File: config.mk
export PLATFORM = ihp-sg13g2
export DESIGN_NAME = multi_rate_clock_gen
export DESIGN_NICKNAME = d
export VERILOG_FILES = /design/src/rtl/multi_rate_clock_gen.sv
export SDC_FILE = /design/constraint.sdc
export NUM_CORES = 1
export LEC_CHECK = 0
export ABC_AREA = 1
export BUFFER_PORTS_ARGS = -buffer_cell sg13g2_buf_4
export CAP_MARGIN = 20
export CORE_MARGIN = 20
export CORE_UTILIZATION = 55
export DETAILED_ROUTE_END_ITERATION = 12
export PLACE_DENSITY = 0.73
export REMOVE_ABC_BUFFERS = 1
export SYNTH_ARGS = -nofsm -noshare
export SYNTH_HDL_FRONTEND = slang
export SYNTH_SLANG_ARGS = --single-unit
File: constraint.sdc
create_clock -name clk_i -period 2.8 [get_ports clk_i]
set_clock_uncertainty 0.15 [all_clocks]
set_input_delay 0.14 -clock clk_i [delete_from_list [all_inputs] [get_ports clk_i]]
set_output_delay 0.14 -clock clk_i [all_outputs]
set_load 0.01 [all_outputs]
File: src/rtl/multi_rate_clock_gen.sv
// NUM_CH divided clocks with per-channel tick strobes; divisors CLK_FREQ/rate come from one shared
// restoring divider. Define TICK_CNT_EN to add per-channel 16-bit tick counters on tick_cnt_o.
module multi_rate_clock_gen #(
  parameter int CLK_FREQ = 50000000,
  parameter int NUM_CH   = 4,
  parameter int RATE_W   = 26,
  parameter int DIV_W    = 26
) (
  input  logic                     clk_i,
  input  logic                     rst_i,
  input  logic [NUM_CH-1:0]        en_i,
  input  logic [NUM_CH*RATE_W-1:0] rate_i,
  input  logic                     sync_restart_i,
  output logic [NUM_CH-1:0]        clk_out_o,
  output logic [NUM_CH-1:0]        tick_o,
  output logic [NUM_CH-1:0]        div_valid_o,
  output logic                     busy_o
`ifdef TICK_CNT_EN
  ,
  output logic [NUM_CH*16-1:0]     tick_cnt_o
`endif
);

  localparam int PTR_W = (NUM_CH > 1) ? $clog2(NUM_CH) : 1;
  localparam int CNT_W = $clog2(DIV_W) + 1;

  typedef enum logic [1:0] {S_IDLE, S_LOAD, S_DIVIDE, S_STORE} state_t;

  state_t                        state_q, state_d;
  logic [PTR_W-1:0]              ptr_q, ptr_d, ptr_inc_s;
  logic [NUM_CH-1:0][RATE_W-1:0] rate_s, latched_q, latched_d;
  logic [RATE_W-1:0]             divisor_q, divisor_d, rem_q, rem_d;
  logic [DIV_W-1:0]              quot_q, quot_d, store_val_s;
  logic [CNT_W-1:0]              bitcnt_q, bitcnt_d;
  logic [RATE_W:0]               rem_sh_s, rem_diff_s;
  logic                          store_s, busy_q;

  logic [NUM_CH-1:0][DIV_W-1:0]  count_q, count_d, active_q, active_d, pend_div_q, pend_div_d;
  logic [NUM_CH-1:0]             pend_q, pend_d, clk_out_q, clk_out_d, tick_q, tick_d;
  logic [NUM_CH-1:0]             div_valid_q, div_valid_d, term_s, apply_s;

  assign rate_s     = rate_i;
  assign ptr_inc_s  = (ptr_q == PTR_W'(NUM_CH - 1)) ? '0 : ptr_q + PTR_W'(1);
  assign rem_sh_s   = {rem_q, quot_q[DIV_W-1]};
  assign rem_diff_s = rem_sh_s - {1'b0, divisor_q};
  // rate 0 means "stopped"; quotients below 2 cannot form a clock, so clamp them.
  assign store_val_s = (divisor_q == '0) ? '0 :
                       (quot_q < DIV_W'(2)) ? DIV_W'(2) : quot_q;

  // Scheduler next state: scan channels, run one restoring division per changed rate.
  always_comb begin
    state_d   = state_q;
    ptr_d     = ptr_q;
    latched_d = latched_q;
    divisor_d = divisor_q;
    rem_d     = rem_q;
    quot_d    = quot_q;
    bitcnt_d  = bitcnt_q;
    store_s   = 1'b0;
    case (state_q)
      S_IDLE: begin
        if (rate_s[ptr_q] != latched_q[ptr_q]) begin
          state_d = S_LOAD;
        end else begin
          ptr_d = ptr_inc_s;
        end
      end
      S_LOAD: begin
        latched_d[ptr_q] = rate_s[ptr_q];
        divisor_d        = rate_s[ptr_q];
        rem_d            = '0;
        quot_d           = DIV_W'(CLK_FREQ);
        bitcnt_d         = '0;
        state_d          = S_DIVIDE;
      end
      S_DIVIDE: begin
        // Dividend bits shift out of quot_q's MSB while quotient bits shift in at the LSB.
        if (rem_sh_s >= {1'b0, divisor_q}) begin
          rem_d  = rem_diff_s[RATE_W-1:0];
          quot_d = {quot_q[DIV_W-2:0], 1'b1};
        end else begin
          rem_d  = rem_sh_s[RATE_W-1:0];
          quot_d = {quot_q[DIV_W-2:0], 1'b0};
        end
        if (bitcnt_q == CNT_W'(DIV_W - 1)) begin
          state_d = S_STORE;
        end else begin
          bitcnt_d = bitcnt_q + CNT_W'(1);
        end
      end
      S_STORE: begin
        store_s = 1'b1;
        ptr_d   = ptr_inc_s;
        state_d = S_IDLE;
      end
      default: state_d = S_IDLE;
    endcase
  end

  // Scheduler registers.
  always_ff @(posedge clk_i) begin
    if (rst_i) begin
      state_q   <= S_IDLE;
      ptr_q     <= '0;
      latched_q <= '0;
      divisor_q <= '0;
      rem_q     <= '0;
      quot_q    <= '0;
      bitcnt_q  <= '0;
      busy_q    <= 1'b0;
    end else begin
      state_q   <= state_d;
      ptr_q     <= ptr_d;
      latched_q <= latched_d;
      divisor_q <= divisor_d;
      rem_q     <= rem_d;
      quot_q    <= quot_d;
      bitcnt_q  <= bitcnt_d;
      busy_q    <= (state_d == S_LOAD) || (state_d == S_DIVIDE);
    end
  end

  for (genvar g = 0; g < NUM_CH; g++) begin : g_ch
    assign term_s[g]  = (count_q[g] == active_q[g] - DIV_W'(1));
    assign apply_s[g] = pend_q[g] && ((active_q[g] == '0) || term_s[g] || !en_i[g]);
  end

  // Per-channel counters; a new divisor only lands on a period boundary or while idle.
  always_comb begin
    count_d     = count_q;
    active_d    = active_q;
    pend_div_d  = pend_div_q;
    pend_d      = pend_q;
    clk_out_d   = '0;
    tick_d      = '0;
    div_valid_d = '0;
    for (int i = 0; i < NUM_CH; i++) begin
      if (sync_restart_i || !en_i[i] || (active_q[i] == '0)) begin
        count_d[i] = '0;
      end else if (term_s[i]) begin
        count_d[i]   = '0;
        tick_d[i]    = 1'b1;
        clk_out_d[i] = (count_q[i] >= (active_q[i] >> 1));
      end else begin
        count_d[i]   = count_q[i] + DIV_W'(1);
        clk_out_d[i] = (count_q[i] >= (active_q[i] >> 1));
      end
      if (apply_s[i]) begin
        active_d[i] = pend_div_q[i];
        pend_d[i]   = 1'b0;
        count_d[i]  = '0;
      end else begin
        active_d[i] = active_q[i];
      end
      if (store_s && (ptr_q == PTR_W'(i))) begin
        pend_div_d[i] = store_val_s;
        pend_d[i]     = 1'b1;
      end else begin
        pend_div_d[i] = pend_div_d[i];
      end
      div_valid_d[i] = (active_d[i] != '0);
    end
  end

  // Per-channel registers and registered outputs.
  always_ff @(posedge clk_i) begin
    if (rst_i) begin
      count_q     <= '0;
      active_q    <= '0;
      pend_div_q  <= '0;
      pend_q      <= '0;
      clk_out_q   <= '0;
      tick_q      <= '0;
      div_valid_q <= '0;
    end else begin
      count_q     <= count_d;
      active_q    <= active_d;
      pend_div_q  <= pend_div_d;
      pend_q      <= pend_d;
      clk_out_q   <= clk_out_d;
      tick_q      <= tick_d;
      div_valid_q <= div_valid_d;
    end
  end

  assign clk_out_o   = clk_out_q;
  assign tick_o      = tick_q;
  assign div_valid_o = div_valid_q;
  assign busy_o      = busy_q;

`ifdef TICK_CNT_EN
  logic [NUM_CH-1:0][15:0] tick_cnt_q;

  // Tick counters advance on the same edge the tick strobe rises.
  always_ff @(posedge clk_i) begin
    if (rst_i || sync_restart_i) begin
      tick_cnt_q <= '0;
    end else begin
      for (int i = 0; i < NUM_CH; i++) begin
        if (tick_d[i]) begin
          tick_cnt_q[i] <= tick_cnt_q[i] + 16'd1;
        end else begin
          tick_cnt_q[i] <= tick_cnt_q[i];
        end
      end
    end
  end

  assign tick_cnt_o = tick_cnt_q;
`endif

endmodule

==> flow_summary.json, run 1 <==
{
  "status": "finished, violations left",
  "violations": "max-fanout violations, negative setup slack",
  "r2r_end": "div_valid_o[1]$_SDFF_PP0_",
  "cp_data_arrival_time_ns": 3.27,
  "die_w_um": 357,
  "dp_hpwl_mm": 81.2,
  "fin_crit_ns": 3.20,
  "final_common_cell": "buf_1",
  "yosys.area.top_type_share_pct": 46.3,
  "min_path_type": "in -> reg",
  "hold_depth": 5,
  "nets": 5160,
  "r2r_cells": 24,
  "grt_pass1_vias": 27600,
  "overflow": 0,
  "metal2_length_mm": 59.0,
  "fin_crit_sh_pct": 114,
  "dieArea_sq_mm": 0.127,
  "final_antenna_net_count": 0,
  "taps": 0,
  "grt_usage_pct": 10.8,
  "ys_ff_latch": 521,
  "vias": 28200,
  "cts_buffers": 83,
  "n_antenna_cell": 0,
  "ir_drop_v": 0.00826,
  "multi_input_area_sq_mm": 0.0260,
  "htreeDepth": 4,
  "final_core_util_pct": 71.3,
  "pwr-share-comb_pct": 15.7,
  "firstDrtPassIters": 4,
  "ioPinCount": 124,
  "syn-cell-area_sq_mm": 0.0551,
  "power_switching_uw": 4480,
  "post-place-ws_ns": -0.277,
  "start_util_pct": 55.6,
  "drive_gt1_share_pct": 15.9,
  "worstSetupPathType": "reg -> reg",
  "rr_startpoint": "active_q[27]$_SDFF_PP0_",
  "n_fill_cell": 4671,
  "port_buffers": 123,
  "worst_slack_ns": -0.403,
  "drv_slew": 0,
  "worstPathMaxFanout": 7,
  "wire_per_inst_um": 21.7,
  "yosys_warnings": 1,
  "drt_iter0_drc": 1413,
  "path_clk_slew_ns": 0.02,
  "netlist_instances": 3955,
  "ys_seq_area_share_pct": 46.3,
  "swShare_pct": 20.9,
  "max_freq_mhz": 312,
  "clkPwrFrac_pct": 34.7,
  "start_kind": "register",
  "dr_wl_metal4_mm": 4.66,
  "clock-sinks": 521,
  "pwr-share-seq_pct": 49.6,
  "dr_wl_metal3_mm": 46.2,
  "p_int_uw": 17000,
  "coreArea_sq_mm": 0.0992,
  "cts_tree": "built",
  "antenna_found_initial": 0,
  "synth_top_cell_by_area": "dfrbpq_1",
  "hold_viol": 0,
  "gp_congestion": 0.551,
  "synth.distinct_cells": 34,
  "cp-end-kind": "register",
  "setup_viol": 110,
  "viasPerCell": 5.57,
  "worstHoldEndpoint": "latched_q[18]$_SDFFE_PP0P_",
  "r2r_slack_ns": -0.40,
  "synth_area_leaders": "dfrbpq_1, nand2_1, a21oi_1",
  "fp.dieH_um": 357,
  "rsz0062_at_grt": "true",
  "areaGrowthSynthToFinish_pct": 28.2,
  "slew_headroom_pct": 81.2,
  "drv_fanout": 1,
  "ys.flop_type": "dfrbpq_1",
  "power_density_mw_per_mm2": 304,
  "worst_pin_slew_ns": 0.471,
  "drc_errors": 0,
  "grt_max_degree": 17,
  "ff_latch_area_sq_mm": 0.0255,
  "grt_pass1_wl_mm": 170,
  "rows": 83,
  "crit_required_ns": 2.87,
  "final_cell_mix": "buf_1, tiehi, nand2_1, dfrbpq_1, o21ai_1",
  "cts_root_buffer": "buf_16",
  "min_from": "rate_i[44]",
  "p_leak_uw": 2.24,
  "cap_violations": 0,
  "clk_latency_ns": 0.34,
  "clockBufferDepth": 3,
  "wl_mm": 110,
  "syn_area_per_cell_sq_um": 13.9
}
-- repair_timing --
item / 4_1_cts / 5_1_grt
pin swaps: 43 / 99
resized for setup: 149 / 380
setup buffers: 81 / 84
endpoints found under the setup margin: 73 / 242
endpoints found under the hold margin: 22 / 2
hold buffers: 10 / 3
-- registers in the layout, indices dropped and copies added, names as in the netlist --
signal and flops:
clk_out_o 4, pend_q 4, rem_q 26, quot_q 26
count_q 104, latched_q 104, bitcnt_q 6, ptr_q 2
busy_o 1, div_valid_o 4, divisor_q 26, active_q 104
state_q 2, tick_o 4, pend_div_q 104
-- through the flow --
step                cells  area [sq um]  setup TNS [ns]  hold slack [ns]  power, uW
detailed placement   4874         62400           -4.77            0.146      13800
CTS                  5038         68300           -8.44         0.000437      21300
floorplan            4114         55600         -116.04           0.0427      12600
global placement     4873         62400           -1.10            0.143      13700
global route         5063         70700          -49.63         -0.00115      22200
finish               5063         70700          -13.17           0.0549      21500
-- synthesized netlist by cell type (26+ instances only) --
| cell | number |
|---|---|
| o21ai_1 | 355 |
| buf_4 | 26 |
| buf_8 | 27 |
| nand2b_1 | 43 |
| nor3_1 | 126 |
| nand2_2 | 31 |
| nand4_1 | 46 |
| and2_1 | 53 |
| nor2_1 | 421 |
| nand2_1 | 656 |
| a22oi_1 | 161 |
| xnor2_1 | 130 |
| nand3b_1 | 36 |
| a21oi_1 | 367 |
| nor2b_1 | 33 |
| buf_1 | 292 |
| nor2_2 | 40 |
| inv_1 | 349 |
| nor4_1 | 26 |
| dfrbpq_1 | 521 |
| nand3_1 | 131 |
-- critical path: stages, from the launching register on --
cell and delay (ns):
dfrbpq_2 0.18, nor2_2 0.06, nand4_1 0.17, nor3_2 0.13
nand4_1 0.16, nor3_2 0.16, nand2_2 0.08, nor2_2 0.07
nand4_1 0.13, nor2_1 0.11, buf_2 0.14, nand3_1 0.15
nand2_2 0.07, xor2_1 0.10, nor3_2 0.11, nand4_1 0.19
nand2_2 0.10, nand2_2 0.13, buf_8 0.13, o21ai_1 0.13
nand2_1 0.10, nor2_2 0.08, nand3_1 0.11, nor2_1 0.11
nor2b_1 0.05
-- worst max path at each step --
stage,cells past startpoint,end,slack [ns],startpoint
floorplan,3,divisor_q[0]$_SDFFE_PP0P_,-1.25,rst_i
global placement,30,div_valid_o[3]$_SDFF_PP0_,-0.21,active_q[79]$_SDFF_PP0_
detailed placement,30,div_valid_o[3]$_SDFF_PP0_,-0.28,active_q[79]$_SDFF_PP0_
CTS,31,div_valid_o[1]$_SDFF_PP0_,-0.22,active_q[26]$_SDFF_PP0_
global route,26,div_valid_o[1]$_SDFF_PP0_,-0.68,active_q[27]$_SDFF_PP0_
finish,24,div_valid_o[1]$_SDFF_PP0_,-0.40,active_q[27]$_SDFF_PP0_
-- kinds of logic (layout without fill, tap and decap cells) --
| group | count (synthesis) | after routing | synth area share [%] |
|---|---|---|---|
| AO/OA/AOI/OAI | 907 | 907 | 15.7 |
| XOR/XNOR | 153 | 153 | 4.03 |
| buffers and inverters | 716 | 1304 | 9.48 |
| flip-flops | 521 | 521 | 46.3 |
| other | 1 | 521 | 0.0132 |
| AND/OR/NAND/NOR | 1657 | 1657 | 24.5 |
-- power groups by stage --
stage	Sequential, uW	Clock [uW]	Combinational [uW]
2_1_floorplan	10700	0	1950
3_3_place_gp	10700	0	2980
3_5_place_dp	10700	0	3030
4_1_cts	10600	7510	3130
5_1_grt	10700	7780	3710
6_report	10600	7450	3380
-- layer usage --
metal	GRT usage [%]	part of all wire, %	vias up
Metal5	0	0.066	-
Metal4	0.434	4.2	11
Metal3	17.1	42	729
Metal2	26.8	54	12400
Metal1	-	-	15000
-- area by class of cell --
cell class | count | share of cell area [%]
clock buffers | 98 | 6.29
inverters | 355 | 2.77
flip-flops and latches | 521 | 36.1
repair buffers | 850 | 12.8
multi-input cells | 2717 | 36.7
tie cells | 521 | 5.35
clock inverters | 1 | 0.00770
Note: power is estimated with default switching activity, not from simulation.
==> inputs of run 2 (changes only) <==
--- a/config.mk
+++ b/config.mk
@@ -10,8 +10,9 @@
 export CAP_MARGIN = 20
 export CORE_MARGIN = 20
 export CORE_UTILIZATION = 55
+export CTS_CLUSTER_SIZE = 5
 export DETAILED_ROUTE_END_ITERATION = 12
-export PLACE_DENSITY = 0.73
+export PLACE_DENSITY = 0.7
 export REMOVE_ABC_BUFFERS = 1
 export SYNTH_ARGS = -nofsm -noshare
 export SYNTH_HDL_FRONTEND = slang
==> constraint.sdc (replaced) <==
create_clock -name clk_i -period 3.05 [get_ports clk_i]
set_clock_uncertainty 0.15 [all_clocks]
set_input_delay 0.1525 -clock clk_i [delete_from_list [all_inputs] [get_ports clk_i]]
set_output_delay 0.1525 -clock clk_i [all_outputs]
set_load 0.01 [all_outputs]
==> run 2 against run 1 <==
The flow still finishes with violations (max-fanout violations, negative setup slack). Final cell count fell by 5.4%. Flip-flop and latch count is the same. Cell area fell by 4.9%. Worst hold slack worse by 0.0044 ns. Count of clock-buffer cells in the layout is 32 higher. Largest power group unchanged. Sequential share of layout area increased by 1.8 points. Global-route usage is 0.32 points lower. Highest routed layer unchanged. Fmax up 4.0%. Critical path type unchanged.
==> flow_summary.json, run 2 (synthesis gave the netlist of run 1 again) <==
{
  "setup_viol": 2,
  "rows": 83,
  "viasPerCell": 5.61,
  "grt_usage_pct": 10.5,
  "worst_slack_ns": -0.0304,
  "dp_hpwl_mm": 78.4,
  "cap_violations": 0,
  "drive_gt1_share_pct": 10.5,
  "n_antenna_cell": 0,
  "grt_pass1_wl_mm": 164,
  "worstSetupPathType": "reg -> reg",
  "clk_latency_ns": 0.35,
  "min_path_type": "in -> reg",
  "grt_pass1_vias": 26800,
  "taps": 0,
  "port_buffers": 123,
  "worstPathMaxFanout": 6,
  "status": "finished, violations left",
  "cts_tree": "built",
  "final_antenna_net_count": 0,
  "cp_data_arrival_time_ns": 3.15,
  "firstDrtPassIters": 5,
  "ioPinCount": 124,
  "rsz0062_at_grt": "true",
  "drt_iter0_drc": 1366,
  "final_cell_mix": "nand2_1, tiehi, dfrbpq_1, nor2_1, a21oi_1",
  "cp-end-kind": "register",
  "post-place-cells": 4594,
  "wire_per_inst_um": 21.6,
  "path_clk_slew_ns": 0.02,
  "r2r_slack_ns": -0.03,
  "ir_drop_v": 0.00887,
  "violations": "max-fanout violations, negative setup slack",
  "stdcell_count": 4788,
  "hold_viol": 0,
  "crit_family": "simple AND/OR/NAND/NOR gates",
  "clockBufferDepth": 3,
  "clock-sinks": 521,
  "place_area_sq_mm": 0.0602,
  "gp_congestion": 0.549,
  "worst_pin_slew_ns": 0.590,
  "areaGrowthSynthToFinish_pct": 22.0,
  "final_common_cell": "nand2_1",
  "power_density_mw_per_mm2": 314,
  "nets": 4892,
  "slew_headroom_pct": 76.5,
  "cp_slowest_cell": "dfrbpq_2",
  "cts_buffers": 122,
  "wl_mm": 103,
  "fp.dieH_um": 357,
  "drv_fanout": 1,
  "max_freq_mhz": 325,
  "drc_errors": 0,
  "cts_root_buffer": "buf_16",
  "start_kind": "register",
  "path_buf_inv": 4,
  "final_cell_area_sq_mm": 0.0673,
  "p_leak_uw": 2.38,
  "grt_max_degree": 17,
  "fin_crit_ns": 3.08,
  "crit_path_max_incr_delay_ns": 0.18,
  "vias": 26900,
  "antenna_found_initial": 0,
  "crit_required_ns": 3.12,
  "coreArea_sq_mm": 0.0992,
  "start_util_pct": 55.6,
  "fin_crit_sh_pct": 101,
  "drv_slew": 0,
  "overflow": 0,
  "dieArea_sq_mm": 0.127,
  "htreeDepth": 4,
  "crit_top_cell": "nor2_2",
  "die_w_um": 357
}
## run 2: final cells by class
| class | count | area, sq um |
|---|---|---|
| Inverter | 355 | 1950 |
| Fill cell | 5058 | 32000 |
| Clock buffer | 130 | 5880 |
| Clock inverter | 1 | 5.44 |
| Multi-Input combinational cell | 2717 | 24700 |
| Timing Repair Buffer | 543 | 5380 |
| Tie cell | 521 | 3780 |
| Sequential cell | 521 | 25500 |
## run 2: path summary, 6_finish.rpt
path                           from                         end  depth (start not counted)
max reg2reg  active_q[0]$_SDFF_PP0_   div_valid_o[0]$_SDFF_PP0_                         27
min                      rate_i[96]  latched_q[18]$_SDFFE_PP0P_                          4
min reg2reg  count_q[52]$_SDFF_PP0_      count_q[52]$_SDFF_PP0_                          1
max          active_q[0]$_SDFF_PP0_   div_valid_o[0]$_SDFF_PP0_                         27
## run 2: per-stage QoR
step	utilization [%]	setup WS, ns	hold WS, ns	total power [uW]	setup TNS (ns)
global placement	60.6	0.0305	0.144	12400	0
CTS	66.8	-0.00126	0.00162	21100	-0.00126
floorplan	-	-1.01	0.0552	11600	-36.48
global route	67.8	-0.296	0.00905	21800	-2.31
detailed placement	60.6	-0.0128	0.145	12500	-0.0128
finish	67.8	-0.0304	0.0505	21100	-0.0342
## run 2: worst reg2reg max path, stage delays in order, from the launching register on
cell and delay, ns:
dfrbpq_2 0.18, nor2_2 0.06, nand4_1 0.14, nand2b_2 0.15, nor2_2 0.07, nand3_1 0.12, nor2_2 0.09, nand2_2 0.06
nor2_2 0.09, nand3_1 0.09, buf_4 0.11, nor3_2 0.16, buf_2 0.13, nor2_1 0.05, nand2_1 0.06, nand3_1 0.11
nor3_2 0.11, nand4_1 0.17, nand2_2 0.08, nand2_2 0.08, buf_8 0.11, buf_1 0.07, o21ai_1 0.17, nand2_1 0.11
nor2_2 0.06, nand3_1 0.09, nor2_2 0.06, nor2_1 0.03
## run 2: per-layer routing
layer / vias up / routed length [um] / part of all wire, % / GRT usage [%]
Metal5: - / 48 / 0.046 / 0
Metal4: 4 / 4170 / 4.0 / 0.334
Metal2: 11800 / 54700 / 53 / 25.9
Metal1: 14500 / - / - / -
Metal3: 526 / 44400 / 43 / 16.7
## run 2: what timing repair did
action                                 CTS  global route
gates cloned                             0             0
hold buffers                             5             0
setup buffers                           15            47
gates resized for setup                  8           137
setup endpoints to repair                3           124
pin swaps                                7            63
endpoints found under the hold margin   14             0
## run 2: power by group
part | switching [uW] | internal (uW)
Combinational | 1700 | 1070
Clock | 2450 | 6140
Sequential | 139 | 9640
==> inputs of run 3 (changes only) <==
--- a/config.mk
+++ b/config.mk
@@ -9,10 +9,10 @@
 export BUFFER_PORTS_ARGS = -buffer_cell sg13g2_buf_4
 export CAP_MARGIN = 20
 export CORE_MARGIN = 20
-export CORE_UTILIZATION = 55
+export CORE_UTILIZATION = 60
 export CTS_CLUSTER_SIZE = 5
 export DETAILED_ROUTE_END_ITERATION = 12
-export PLACE_DENSITY = 0.7
+export PLACE_DENSITY_LB_ADDON = 0.3
 export REMOVE_ABC_BUFFERS = 1
 export SYNTH_ARGS = -nofsm -noshare
 export SYNTH_HDL_FRONTEND = slang
==> run 3 against run 2 <==
The flow still finishes with violations (max-fanout violations, negative setup slack). Sequential share of layout area down 0.056 points. Cell area up 0.15%. Sequential power barely moved. Flip-flop and latch count stayed put. Combinational power about the same. Total power is 0.14% higher. Worst hold slack improved by 0.0076 ns. Critical endpoint is now div_valid_o[1]$_SDFF_PP0_. Largest cell class unchanged.
==> flow_summary.json, run 3 (synthesis gave the netlist of run 1 again) <==
{
  "status": "finished, violations left",
  "violations": "max-fanout violations, negative setup slack",
  "viasPerCell": 5.86,
  "areaGrowthSynthToFinish_pct": 22.2,
  "n_antenna_cell": 0,
  "cts_tree": "built",
  "r2r_slack_ns": -0.16,
  "rows": 79,
  "clockBufferDepth": 3,
  "path_clk_slew_ns": 0.02,
  "rr_startpoint": "active_q[27]$_SDFF_PP0_",
  "dp_hpwl_mm": 78.3,
  "rsz0062_at_grt": "true",
  "worstHoldEndpoint": "latched_q[2]$_SDFFE_PP0P_",
  "start_util_pct": 61.0,
  "power_switching_uw": 4330,
  "fp.dieH_um": 343,
  "clock-sinks": 521,
  "cts_root_buffer": "buf_16",
  "final.setup.tns_ns": -0.408,
  "drc_errors": 0,
  "cp-end-kind": "register",
  "pwr-share-seq_pct": 46.2,
  "r2r_cells": 27,
  "fin_crit_ns": 3.21,
  "p_total_uw": 21200,
  "wl_mm": 107,
  "firstDrtPassIters": 5,
  "clkPwrFrac_pct": 40.7,
  "coreArea_sq_mm": 0.0904,
  "crit_path_max_incr_delay_ns": 0.19,
  "start_kind": "register",
  "drv_fanout": 1,
  "wire_per_inst_um": 22.4,
  "fin_crit_sh_pct": 105,
  "use_metal3_pct": 17.4,
  "htreeDepth": 4,
  "grt_usage_pct": 11.5,
  "grt_most_used_layer": "Metal2",
  "p_int_uw": 16800,
  "slew_headroom_pct": 76.6,
  "nets": 4878,
  "drt_iter0_drc": 1569,
  "metal2_usage_pct": 29.5,
  "post-place-cells": 4570,
  "taps": 0,
  "crit_required_ns": 3.13,
  "ir_drop_v": 0.0221,
  "min_path_type": "in -> reg",
  "ioPinCount": 124,
  "worst_pin_slew_ns": 0.587,
  "grt_max_degree": 17,
  "r2r_end": "div_valid_o[1]$_SDFF_PP0_",
  "vias": 28000,
  "port_buffers": 123,
  "hold_viol": 0,
  "grt_pass1_vias": 26800,
  "pwr-share-comb_pct": 13.1,
  "worst_slack_ns": -0.157,
  "grt_pass1_wl_mm": 167,
  "use_metal4_pct": 0.422,
  "worstPathMaxFanout": 5,
  "hold_depth": 5,
  "dieArea_sq_mm": 0.118,
  "drv_slew": 0,
  "gp_congestion": 0.555,
  "final_common_cell": "nand2_1",
  "clk_latency_ns": 0.35,
  "power_density_mw_per_mm2": 314,
  "p_leak_uw": 1.91,
  "swShare_pct": 20.5,
  "final_antenna_net_count": 0,
  "cts_buffers": 122,
  "overflow": 0,
  "drive_gt1_share_pct": 11.5,
  "cp_slowest_cell": "dfrbpq_1",
  "stdcell_count": 4774,
  "worstSetupPathType": "reg -> reg",
  "final_cell_mix": "nand2_1, tiehi, dfrbpq_1, nor2_1, a21oi_1",
  "die_w_um": 343,
  "antenna_found_initial": 0,
  "setup_viol": 4,
  "min_from": "rate_i[28]",
  "max_freq_mhz": 312,
  "cp_data_arrival_time_ns": 3.28,
  "cap_violations": 0
}
-- run 3: worst max-delay path, delay by kind of cell (launching register included) --
kind	cells	cell delay, ns
xor gates and xnor gates	2	0.20
buffers and inverters	4	0.41
DFF	1	0.19
and+or+nand+nor	21	2.14
-- run 3: what timing repair did --
item | CTS | global route
gates resized for setup | 9 | 196
pin swaps | 7 | 80
hold endpoints to repair | 15 | 1
setup buffers | 12 | 55
setup endpoints to repair | 4 | 135
hold buffers | 5 | 1
-- run 3: per-layer routing --
metal	wire [um]	share of wire, %	vias to the layer above
Metal5	93	0.087	-
Metal4	6210	5.8	14
Metal3	43900	41	1001
Metal2	56700	53	12500
Metal1	-	-	14500
-- run 3: worst max path at each step --
stage,cells after the start,end,from,slack [ns]
after detailed placement,27,div_valid_o[1]$_SDFF_PP0_,active_q[27]$_SDFF_PP0_,-0.09
after global routing,30,div_valid_o[3]$_SDFF_PP0_,active_q[79]$_SDFF_PP0_,-0.36
after CTS,28,div_valid_o[1]$_SDFF_PP0_,active_q[27]$_SDFF_PP0_,0.003
final,27,div_valid_o[1]$_SDFF_PP0_,active_q[27]$_SDFF_PP0_,-0.16
after global placement,27,div_valid_o[1]$_SDFF_PP0_,active_q[27]$_SDFF_PP0_,0.005
after floorplan,3,divisor_q[0]$_SDFFE_PP0P_,rst_i,-1.01
-- run 3: through the flow --
step                      hold WS, ns  worst slack [ns]  utilization (%)  instance area, sq um
after floorplan                0.0552             -1.01                -                 55600
after global placement          0.141           0.00525             66.3                 60000
after detailed placement        0.150           -0.0915             66.3                 60000
after CTS                     0.00252           0.00250             73.1                 66100
after global routing          0.00185            -0.364             74.5                 67400
final                          0.0580            -0.157             74.5                 67400
-- run 3: layout make-up --
cell class	count	area, sq um
clock buffers	130	5880
tie cells	521	3780
inverters	355	1950
clock inverters	1	5.44
flip-flops and latches	521	25500
multi-input cells	2717	24900
repair buffers	529	5320
fillers	3945	23100
-- run 3: power by group through the flow --
stage                     combinational (uW)  sequential, uW  clock, uW
after floorplan                         1790            9800          0
after detailed placement                2580            9840          0
after global placement                  2540            9840          0
after CTS                               2630            9780       8640
after global routing                    3070            9800       8920
final                                   2780            9780       8610
